$ cat config.mk
export PLATFORM = ihp-sg13g2
export DESIGN_NAME = csa_mult_seq_flat
export DESIGN_NICKNAME = d
export VERILOG_FILES = /design/src/rtl/mult_pkg.sv /design/src/rtl/csa_mult_seq_if.sv /design/src/rtl/csa64.sv /design/src/rtl/csa_mult_seq.sv /design/src/flat_wrapper.sv
export SDC_FILE = /design/constraint.sdc
export NUM_CORES = 1
export LEC_CHECK = 0
export BUFFER_PORTS_ARGS = -buffer_cell sg13g2_buf_2
export CORE_ASPECT_RATIO = 1.2
export CORE_MARGIN = 24
export CORE_UTILIZATION = 45
export CTS_CLUSTER_SIZE = 7
export DETAILED_ROUTE_END_ITERATION = 6
export REMOVE_ABC_BUFFERS = 1
export SYNTH_ARGS = -nofsm -noshare
export SYNTH_HDL_FRONTEND = slang
export SYNTH_SLANG_ARGS = --single-unit
$ cat constraint.sdc
create_clock -name clk -period 6.4 [get_ports clk]
set_input_delay 0 -clock clk [delete_from_list [all_inputs] [get_ports clk]]
set_output_delay 0 -clock clk [all_outputs]
set_load 0.01 [all_outputs]
$ cat src/rtl/mult_pkg.sv
// Shared types for the sequential carry-save multiplier: FSM state encoding and adder width.
package mult_pkg;
  localparam int CSA_W = 64;

  typedef enum logic [1:0] {
    IDLE = 2'd0,
    COMP = 2'd1,
    ADD  = 2'd2,
    DONE = 2'd3
  } state_t;
endpackage

$ cat src/rtl/csa_mult_seq_if.sv
// Operand/product valid-ready bundle for csa_mult_seq; slave is the multiplier side.
interface csa_mult_seq_if #(
  parameter int N = 32
) ();
  logic           in_valid;
  logic           in_ready;
  logic [N-1:0]   a;
  logic [N-1:0]   b;
  logic           out_valid;
  logic           out_ready;
  logic [2*N-1:0] p;
  logic           busy;

  modport slave (
    input  in_valid, a, b, out_ready,
    output in_ready, out_valid, p, busy
  );

  modport master (
    output in_valid, a, b, out_ready,
    input  in_ready, out_valid, p, busy
  );
endinterface

$ cat src/rtl/csa64.sv
// 64-bit 3:2 carry-save adder; carry comes out pre-shifted, the top carry-out is dropped.
module csa64 (
  input  logic [63:0] i_x,
  input  logic [63:0] i_y,
  input  logic [63:0] i_z,
  output logic [63:0] o_s,
  output logic [63:0] o_c
);
  assign o_s = i_x ^ i_y ^ i_z;
  assign o_c = {(i_x[62:0] & i_y[62:0]) | (i_x[62:0] & i_z[62:0]) | (i_y[62:0] & i_z[62:0]), 1'b0};
endmodule

$ cat src/rtl/csa_mult_seq.sv
// Iterative unsigned multiplier: one multiplier bit folded per cycle into a sum/carry pair
// through a single shared csa64, then one carry-propagate add. Fixed latency, no bit skipping.
module csa_mult_seq
  import mult_pkg::*;
#(
  parameter int N = 32
) (
  input  logic          clk,
  input  logic          rst,
  csa_mult_seq_if.slave bus
);
  localparam int CNT_W = $clog2(N);

  state_t            r_state;
  state_t            w_next;
  logic [N-1:0]      r_a;
  logic [N-1:0]      r_b;
  logic [CSA_W-1:0]  r_sum;
  logic [CSA_W-1:0]  r_carry;
  logic [CNT_W-1:0]  r_cnt;
  logic [2*N-1:0]    r_p;
  logic [CSA_W-1:0]  w_pp;
  logic [CSA_W-1:0]  w_s;
  logic [CSA_W-1:0]  w_c;
  logic [CSA_W-1:0]  w_final;
  logic              w_last;
  logic              w_in_ready;
  logic              w_out_valid;
  logic              w_busy;

  assign w_last  = (r_cnt == CNT_W'(N - 1));
  assign w_pp    = r_b[r_cnt] ? ({{(CSA_W - N){1'b0}}, r_a} << r_cnt) : '0;
  assign w_final = r_sum + r_carry;

  csa64 u_csa (
    .i_x (r_sum),
    .i_y (r_carry),
    .i_z (w_pp),
    .o_s (w_s),
    .o_c (w_c)
  );

  always_ff @(posedge clk) begin
    if (rst) r_state <= IDLE;
    else     r_state <= w_next;
  end

  always_comb begin
    w_next = r_state;
    unique case (r_state)
      IDLE:    if (bus.in_valid)  w_next = COMP;
      COMP:    if (w_last)        w_next = ADD;
      ADD:                        w_next = DONE;
      DONE:    if (bus.out_ready) w_next = IDLE;
      default:                    w_next = IDLE;
    endcase
  end

  always_comb begin
    w_in_ready  = (r_state == IDLE);
    w_out_valid = (r_state == DONE);
    w_busy      = (r_state == COMP) || (r_state == ADD);
  end

  // Datapath; operands are only sampled in IDLE so they may change right after accept.
  always_ff @(posedge clk) begin
    if (rst) begin
      r_a     <= '0;
      r_b     <= '0;
      r_sum   <= '0;
      r_carry <= '0;
      r_cnt   <= '0;
      r_p     <= '0;
    end else begin
      unique case (r_state)
        IDLE: begin
          if (bus.in_valid) begin
            r_a     <= bus.a;
            r_b     <= bus.b;
            r_sum   <= '0;
            r_carry <= '0;
            r_cnt   <= '0;
          end
        end
        COMP: begin
          r_sum   <= w_s;
          r_carry <= w_c;
          r_cnt   <= r_cnt + 1'b1;
        end
        ADD:     r_p <= w_final[2*N-1:0];
        default: ;
      endcase
    end
  end

  assign bus.in_ready  = w_in_ready;
  assign bus.out_valid = w_out_valid;
  assign bus.busy      = w_busy;
  assign bus.p         = r_p;
endmodule

$ cat src/flat_wrapper.sv
// flat-port wrapper written by rule: the top's interface ports become plain ports
module csa_mult_seq_flat import mult_pkg::*;
#(
  parameter int N = 32
)
  (clk, rst, bus_in_valid, bus_a, bus_b, bus_out_ready, bus_in_ready, bus_out_valid, bus_p, bus_busy);
  csa_mult_seq_if #(.N(N)) bus_i ();
  input  logic clk;
  input  logic rst;
  input wire logic [$bits(bus_i.in_valid)-1:0] bus_in_valid;
  input wire logic [$bits(bus_i.a)-1:0] bus_a;
  input wire logic [$bits(bus_i.b)-1:0] bus_b;
  input wire logic [$bits(bus_i.out_ready)-1:0] bus_out_ready;
  output wire logic [$bits(bus_i.in_ready)-1:0] bus_in_ready;
  output wire logic [$bits(bus_i.out_valid)-1:0] bus_out_valid;
  output wire logic [$bits(bus_i.p)-1:0] bus_p;
  output wire logic [$bits(bus_i.busy)-1:0] bus_busy;
  assign bus_i.in_valid = bus_in_valid;
  assign bus_i.a = bus_a;
  assign bus_i.b = bus_b;
  assign bus_i.out_ready = bus_out_ready;
  assign bus_in_ready = bus_i.in_ready;
  assign bus_out_valid = bus_i.out_valid;
  assign bus_p = bus_i.p;
  assign bus_busy = bus_i.busy;
  csa_mult_seq #(.N(N)) u_core (.clk(clk), .rst(rst), .bus(bus_i));
endmodule
## Yosys cells after proc, flatten, opt, wreduce, memory -nomap -nowiden

Cells that the tools add are included.

- Input bits: 68
- Output and inout port bits: 67
- Word-level logic and storage cells: 43
- Register bits after elaboration: 263

- Reductions and logical operators: 6
- Bitwise logic cells: 7
- $lt $le $gt $ge: 1
- Shift-type cells: 1
- $add $sub $neg: 2
- Mux-type cells: 12
- Equal/unequal tests: 7

Operator list:

| operator | count |
|---|---|
| one-hot mux 64 bit (2 select lines) | 2 |
| bitwise AND 63 bit | 3 |
| two-way mux 64 bit | 2 |
| XOR 64 bit | 2 |
| bitwise OR 63 bit | 2 |
| adder 64 bit | 1 |
| << shifter 32 x 5 -> 64 bit | 1 |
| one-hot mux 5 bit (2 select lines) | 1 |
| one-hot mux 2 bit (4 select lines) | 1 |
| < comparator 5 x 6 -> 1 bit (second input constant) | 1 |
| two-way mux 2 bit | 3 |
| adder 5 x 1 -> 5 bit (second input constant) | 1 |
| binary-select mux 1 bit (select 5 bit) | 1 |
| equality test 5 bit (second input constant) | 1 |
| two-way mux 5 bit | 1 |
| equality test 2 bit (second input constant) | 2 |
| != test 2 bit (second input constant) | 2 |
| AND reduction 2 bit | 2 |
| AND reduction 3 bit | 1 |
| equality test 2 x 1 -> 1 bit (second input constant) | 1 |
| zero test 2 bit | 1 |
| != test 2 x 1 -> 1 bit (second input constant) | 1 |
| nonzero test 2 bit | 1 |
| logical OR 1 bit | 1 |
| two-way mux 1 bit | 1 |

## Logic depth before layout (Yosys ltp)

Gate-level depths: netlist of the first run.

- Depth in word-level cells: 7
- Depth in mapped cells: 19
- Gate-level depth less buffers: 15

## Modules after synthesis

A second synthesis of the first run with hierarchy kept.

- Cell total of the unflattened synthesis: 2,403
- Area, all modules: 34,020.7 um^2

Modules (own cells, without submodules):

| module | instances | cells each | seq. area each (um^2) | area each (um^2) |
|---|---|---|---|---|
| csa_mult_seq | 1 | 2,084 | 12,884.1 | 30,662.2 |
| csa64 | 1 | 319 | 0.0 | 3,358.5 |

## Worst setup path after synthesis of the first run

No wires, ideal clock.

- Path type: register -> register
- From: register u_core.r_carry[2]
- To: register u_core.r_p[63], in the netlist u_core.bus.p[63]
- Required time: 6,278 ps
- Buffers on the path: 2
- Stages on the path, launching flop included: 18
- Data arrival time: 2,218 ps
- Library setup time: 122 ps
- Clock period less this slack: 2,340 ps
- Setup slack: 4,060 ps
- Cell sequence: dfrbpq_1 buf_16 or2_1 a221oi_1 buf_2 o21ai_1 a221oi_1 nor4_2 nor3_2 o21ai_1 o21ai_1 nand3_1 a21oi_2 o21ai_1 a221oi_1 o21ai_1 xnor2_1 a21oi_2

- Word-level cells in the longest chain between the ends: 1

RTL lines:

| what | RTL line | RTL |
|---|---|---|
| from (decl) | csa_mult_seq.sv:19 | `logic [CSA_W-1:0] r_carry;` |
| from (signal assigned) | csa_mult_seq.sv:87 | `r_carry <= w_c;` |
| adder 64 bit | csa_mult_seq.sv:33 | `assign w_final = r_sum + r_carry;` |
| to (signal assigned) | csa_mult_seq.sv:90 | `ADD: r_p <= w_final[2*N-1:0];` |
| to (decl) | csa_mult_seq.sv:21 | `logic [2*N-1:0] r_p;` |

Every way passes these cells.
A chain may end at the register's enable or synchronous reset.

## Worst setup path after layout of the first run

- From: register u_core.r_sum[2]
- To: register u_core.r_p[61], in the netlist u_core.bus.p[61]

- Word-level cells in the longest chain between the ends: 1

RTL lines:

| what | RTL line | RTL |
|---|---|---|
| from (decl) | csa_mult_seq.sv:18 | `logic [CSA_W-1:0] r_sum;` |
| from (signal assigned) | csa_mult_seq.sv:86 | `r_sum <= w_s;` |
| adder 64 bit | csa_mult_seq.sv:33 |  |

Every way passes these cells.

==> flow_metrics.py, run 1 <==
metrics = {
    "logic_synthesis": {
        "synth_comb_area_leader": "simple AND/OR/NAND/NOR gates",
        "yosysWarnings": 1,
        "yosys.area_share.simple": 0.210,
        "dominantRegCellSynth": "dfrbpq_1",
        "synth_cells": 2483,
        "ys_seq_area_frac": 0.375,
        "synthMuxAreaShare": 0.0720,
        "ys_types": 41,
        "synth-seq-cells": 262,
        "syn_avg_cell_area_sq_um": 13.8,
        "synth.top_cell.area_share": 0.375,
        "synthXorXnorAreaFrac": 0.0789,
        "post-synth-top-area-cell": "dfrbpq_1",
        "synth_compound_area_frac": 0.181,
        "synthesis.area_sq_um": 34200,
        "synthTopCellsByArea": "dfrbpq_1 (38%), nor2_1 (7.6%), nand2_1 (7.2%)",
    },
    "cts": {
        "cts_tree": "built",
        "path_clk_slew_ns": 0.02,
        "numCtsBuffers": 47,
        "cts_max_path_buffers": 3,
        "root_buffer": "buf_16",
        "cts.sinks": 262,
        "clock_latency_ns": 0.27,
        "h-tree-depth": 3,
        "cts_resized": 0,
    },
    "die": {
        "die_h_um": 350,
        "core_area_sq_um": 75100,
        "initial_core_util": 0.455,
        "die-area_sq_um": 105000,
        "io-pin-count": 135,
        "nWellTaps": 0,
        "num_rows": 79,
        "fp.dieW_um": 300,
    },
    "power_and_ir_drop": {
        "p_leak_nw": 2400,
        "power_density_nw_per_um2": 105,
        "power.total_w": 0.00417,
        "peakVddDrop_uv": 3100,
    },
    "global_route": {
        "grt_max_degree": 9,
        "overflow": 0,
        "first_global_vias": 16994,
        "grt_use_total": 0.0890,
        "grt_pass1_wl_um": 113000,
        "antenna_found_initial": 0,
    },
    "timing": {
        "fin_crit_sh": 0.478,
        "final_hold_viol_count": 0,
        "fin_skew_ns": 0.00950,
        "fin_setup_tns_ns": 0,
        "tightestPinTransition_ns": 0.557,
        "max_freq_mhz": 327,
        "rsz0062_at_grt": "no",
        "max_slew_margin": 0.778,
        "maxSlewViolCount": 0,
        "setup_viol": 0,
        "drv_fanout": 0,
        "min_period_ns": 3.06,
    },
    "run": {
        "drv_cap": 0,
    },
    "min_path": {
        "hp-class": "in2reg",
        "hold_depth": 4,
        "min_from": "bus_b[6]",
    },
    "critical_path": {
        "reg2reg_slack_ns": 3.34,
        "r2r-end": "u_core.bus.p[61]$_SDFFE_PP0P_",
        "cp-endpoint": "u_core.bus.p[61]$_SDFFE_PP0P_",
        "startpoint": "u_core.r_sum[2]$_SDFFE_PP0P_",
        "required_ns": 6.54,
        "endpoint_kind": "flop",
        "crit_path_start_kind": "flop",
        "cp_max_fo": 5,
        "crit_type": "reg2reg",
        "crit_arrival_ns": 3.20,
        "reg2reg_depth": 16,
        "r2r-start": "u_core.r_sum[2]$_SDFFE_PP0P_",
    },
    "status": {
        "run_status": "finished, final reports clean",
    },
    "cells_and_area": {
        "drive_above_1_share": 0.0682,
        "layout_commonest_cell": "nor2_1",
        "syn_to_final_growth_pct": 16.2,
        "nNetsFinal": 2986,
        "layout_common_cells": "nor2_1 (357), nand2_1 (340), dfrbpq_1 (262), tiehi (262), o21ai_1 (251)",
        "nFillCells": 4341,
        "antenna_cells": 0,
    },
    "routing": {
        "first_pass_iters": 5,
        "ant_nets": 0,
        "metal2Wirelength_um": 38700,
        "wl_metal4_um": 2810,
        "routed_wl_um": 72200,
        "num_vias": 17294,
        "drt-initial-drc-count": 953,
        "drcViolationCount": 0,
        "wire_per_inst_um": 24.8,
        "dr_wl_metal3_um": 30700,
        "viasPerCell": 5.92,
    },
    "place": {
        "place_congestion": 0.515,
        "io_buffers": 134,
        "dpl.hpwl_um": 56900,
    },
}
[worst max-delay path: stages (launching register included)]
cell and delay [ns]:
dfrbpq_1 0.19, buf_1 0.12, or2_1 0.12, a221oi_1 0.29
nor3_1 0.13, a221oi_1 0.39, nor4_2 0.16, nor3_2 0.22
o21ai_1 0.17, o21ai_1 0.15, nand3_1 0.20, a21oi_2 0.13
o21ai_1 0.07, a221oi_1 0.27, o21ai_1 0.13, xnor2_1 0.11
o21ai_1 0.08
[per-layer routing]
metal | GRT usage | vias to the layer above | part of all wire
Metal5 | 0 | - | 0.00048
Metal4 | 0.00334 | 9 | 0.039
Metal3 | 0.136 | 407 | 0.42
Metal2 | 0.226 | 7744 | 0.54
Metal1 | - | 9134 | -
[logic make-up after synthesis]
family	count (synthesis)
other	1
buffers and inverters	361
AND/OR/NAND/NOR	918
XOR/XNOR	186
multiplexers	127
flip-flops	262
AO/OA/AOI/OAI	628
[sequential cells by signal (all words and copies together), names as in the netlist]
register        cells
u_core.bus.p       64
u_core.r_carry     63
u_core.r_sum       64
u_core.r_state      2
u_core.r_a         32
u_core.r_b         32
u_core.r_cnt        5
[through the flow]
step | hold slack, ns | cell area (sq um) | std cells | util | setup WS [ns]
floorplan | 0.0499 | 33700 | 2463 | - | 3.10
global route | 0.240 | 39800 | 2919 | 0.529 | 3.07
detailed placement | 0.176 | 36400 | 2801 | 0.485 | 3.35
CTS | 0.233 | 39800 | 2919 | 0.529 | 3.34
global placement | 0.175 | 36400 | 2801 | 0.485 | 3.42
finish | 0.282 | 39800 | 2919 | 0.529 | 3.34
[worst min-delay path by stage]
stage                                          endpoint  slack, ns
after floorplan           u_core.bus.p[59]$_SDFFE_PP0P_       0.05
after global placement      u_core.r_b[26]$_SDFFE_PP0P_       0.17
after detailed placement    u_core.r_a[12]$_SDFFE_PP0P_       0.18
after CTS                   u_core.r_b[27]$_SDFFE_PP0P_       0.23
after global routing         u_core.r_b[7]$_SDFFE_PP0P_       0.24
final                        u_core.r_b[6]$_SDFFE_PP0P_       0.28
[cell usage after synthesis (15+ instances only)]
cell type  number
nand2_1       340
nor2b_1        15
a21oi_1       180
dfrbpq_1      262
o21ai_1       251
a221oi_1       23
or2_1          32
buf_1         247
nand2b_1       20
and2_1         46
xnor2_1       102
nand3_1        25
a22oi_1       151
inv_1          78
nor3_1         46
xor2_1         84
nor2_1        357
buf_2          18
a21o_1         19
mux2_1        119
[what timing repair did]
item / in CTS / in global routing
endpoints found under the hold margin: 70 / 0
hold buffers: 68 / 0
setup buffers: 0 / 0
[power by group]
group          internal, W  switching, W  total [W]
Clock              0.00111      0.000538    0.00165
Combinational     0.000106      0.000146   0.000253
Sequential         0.00225     0.0000113    0.00226
Total              0.00347      0.000695    0.00417
[area by class of cell]
class                           instances  area (sq um)  area share
Clock inverter                          1          10.9    0.000274
Inverter                               80           443      0.0111
Tie cell                              262          1900      0.0478
Multi-Input combinational cell       1859         18500       0.466
Sequential cell                       262         12800       0.323
Timing Repair Buffer                  406          3810      0.0957
Clock buffer                           49          2220      0.0559
(Power assumes the default switching activity.)
==> inputs of run 2 (changes only) <==
- PLACE_DENSITY: unset -> 0.65
- clock period: 6.4 -> 2.6 ns (I/O delays scaled with it)
==> run 2 against run 1 <==
Compared with the run above:
- the run now ends with setup timing unresolved
- via count is 2.9% higher
- register-to-register slack worse by 3.4 ns
- non-clock buffer count rose by 91
- critical path depth increased by 4
- largest cell class unchanged
- highest routed layer unchanged
==> flow_metrics.py, run 2 (synthesized netlist as in run 1, its figures left out) <==
metrics = {
    "critical_path": {
        "crit_arrival_ns": 2.81,
        "endpoint_kind": "flop",
        "cp_common_cell": "o21ai_1",
        "crit_family": "compound AO/OA/AOI/OAI gates",
        "cp_num_buf_inv": 5,
        "cpPeakStageDelay_ns": 0.22,
        "required_ns": 2.75,
        "critical_path.slowest_cell": "a221oi_1",
        "crit_path_cell_trace": "or2_1 > a221oi_1 > buf_2 > o21ai_1 > a221oi_1 > buf_2 > nor4_2 > nor3_2 > o21ai_1 > o21ai_1 > nand3_1 > buf_4 > a21oi_2 > o21ai_1 > a221oi_1 > buf_2 > buf_1 > xnor2_1 > nand2_1 > a21oi_2",
        "crit_type": "reg2reg",
        "crit_path_start_kind": "flop",
        "cp_max_fo": 4,
    },
    "routing": {
        "first_pass_iters": 4,
        "drt-initial-drc-count": 979,
        "num_vias": 17796,
        "wire_per_inst_um": 25.0,
        "ant_nets": 0,
        "drcViolationCount": 0,
        "routed_wl_um": 75100,
        "viasPerCell": 5.91,
    },
    "die": {
        "io-pin-count": 135,
        "core_area_sq_um": 75100,
        "nWellTaps": 0,
        "die_h_um": 350,
        "initial_core_util": 0.455,
        "die-area_sq_um": 105000,
        "fp.dieW_um": 300,
        "num_rows": 79,
    },
    "cells_and_area": {
        "nNetsFinal": 3077,
        "layout_commonest_cell": "nor2_1",
        "seq_area_sq_um": 12800,
        "drive_above_1_share": 0.0774,
        "multiInputGateArea_sq_um": 18600,
        "layout_common_cells": "nor2_1 (357), nand2_1 (340), buf_1 (274)",
        "nFillCells": 4266,
        "syn_to_final_growth_pct": 18.5,
        "antenna_cells": 0,
        "utilization": 0.540,
    },
    "cts": {
        "path_clk_slew_ns": 0.02,
        "clock_latency_ns": 0.27,
        "cts.sinks": 262,
        "numCtsBuffers": 47,
        "cts_max_path_buffers": 3,
        "h-tree-depth": 3,
        "cts_tree": "built",
        "root_buffer": "buf_16",
    },
    "status": {
        "failed_checks": "setup timing",
        "run_status": "complete, but fails checks",
    },
    "timing": {
        "fin_crit_sh": 1.03,
        "min_period_ns": 2.67,
        "drv_fanout": 0,
        "tightestPinTransition_ns": 0.505,
        "final_hold_viol_count": 0,
        "setup_viol": 3,
        "max_freq_mhz": 375,
        "rsz0062_at_grt": "yes",
        "maxSlewViolCount": 0,
        "max_slew_margin": 0.799,
        "fin_skew_ns": 0.00607,
        "timing.final.ws_setup_ns": -0.0651,
    },
    "global_route": {
        "antenna_found_initial": 0,
        "grt_max_degree": 9,
        "grtUsagemetal4": 0.00415,
        "use_metal3": 0.138,
        "first_global_vias": 17492,
        "grt_use_total": 0.0918,
        "top_usage_layer": "Metal2",
        "globalRoutemetal2Util": 0.235,
        "grt_pass1_wl_um": 116000,
        "overflow": 0,
    },
    "run": {
        "drv_cap": 0,
    },
    "power_and_ir_drop": {
        "power.total_w": 0.0103,
        "peakVddDrop_uv": 4520,
        "power_density_nw_per_um2": 253,
        "p_leak_nw": 2360,
    },
    "min_path": {
        "hp-class": "in2reg",
    },
    "place": {
        "place_congestion": 0.515,
        "io_buffers": 134,
        "dpl.hpwl_um": 58400,
    },
}
## run 2: per-layer routing
metal   wire length, um  vias up
Metal1                -     9317
Metal2            39500     7944
Metal3            31500      529
Metal4             4070        6
Metal5               44        -
## run 2: path summary, 6_finish.rpt
path | start | to | slack, ns | depth (start not counted)
worst max-delay path | u_core.r_sum[2]$_SDFFE_PP0P_ | u_core.bus.p[59]$_SDFFE_PP0P_ | -0.07 | 20
worst min-delay path | rst | u_core.r_sum[54]$_SDFFE_PP0P_ | 0.17 | 3
worst max register to register | u_core.r_sum[2]$_SDFFE_PP0P_ | u_core.bus.p[59]$_SDFFE_PP0P_ | -0.07 | 20
worst min register to register | u_core.bus.p[61]$_SDFFE_PP0P_ | u_core.bus.p[61]$_SDFFE_PP0P_ | 0.29 | 2
## run 2: cell type report
class,instances,area share
multi-input cells,1859,0.458
flip-flops and latches,262,0.317
repair buffers,497,0.112
clock buffers,49,0.0548
tie cells,262,0.0469
inverters,80,0.0109
clock inverters,1,0.000269
## run 2: report_power, final
| group | internal [W] | switching, W |
|---|---|---|
| combinational | 0.000268 | 0.000367 |
| clock | 0.00274 | 0.00133 |
| sequential | 0.00553 | 0.0000261 |
## run 2: worst min-delay path: stages
cell and delay (ns):
buf_2 0.17, buf_1 0.17, nor2_1 0.06
## run 2: what timing repair did
action | 4_1_cts | 5_1_grt
resized for setup | 8 | 8
pin swaps | 8 | 22
setup buffers | 4 | 11
endpoints found under the setup margin | 3 | 10
hold buffers | 68 | 0
hold endpoints to repair | 66 | 0
## run 2: through the flow
| step | instances | instance area, sq um | setup TNS [ns] | setup WS [ns] | hold WS, ns |
|---|---|---|---|---|---|
| 6_report | 3010 | 40500 | -0.140 | -0.0651 | 0.170 |
| 5_1_grt | 3010 | 40500 | -0.894 | -0.270 | 0.155 |
| 4_1_cts | 2999 | 40400 | 0 | 0.00154 | 0.130 |
| 3_5_place_dp | 2877 | 37000 | -0.345 | -0.131 | 0.176 |
| 3_3_place_gp | 2877 | 37000 | -0.222 | -0.0787 | 0.175 |
| 2_1_floorplan | 2463 | 33700 | -37.55 | -0.698 | 0.0499 |
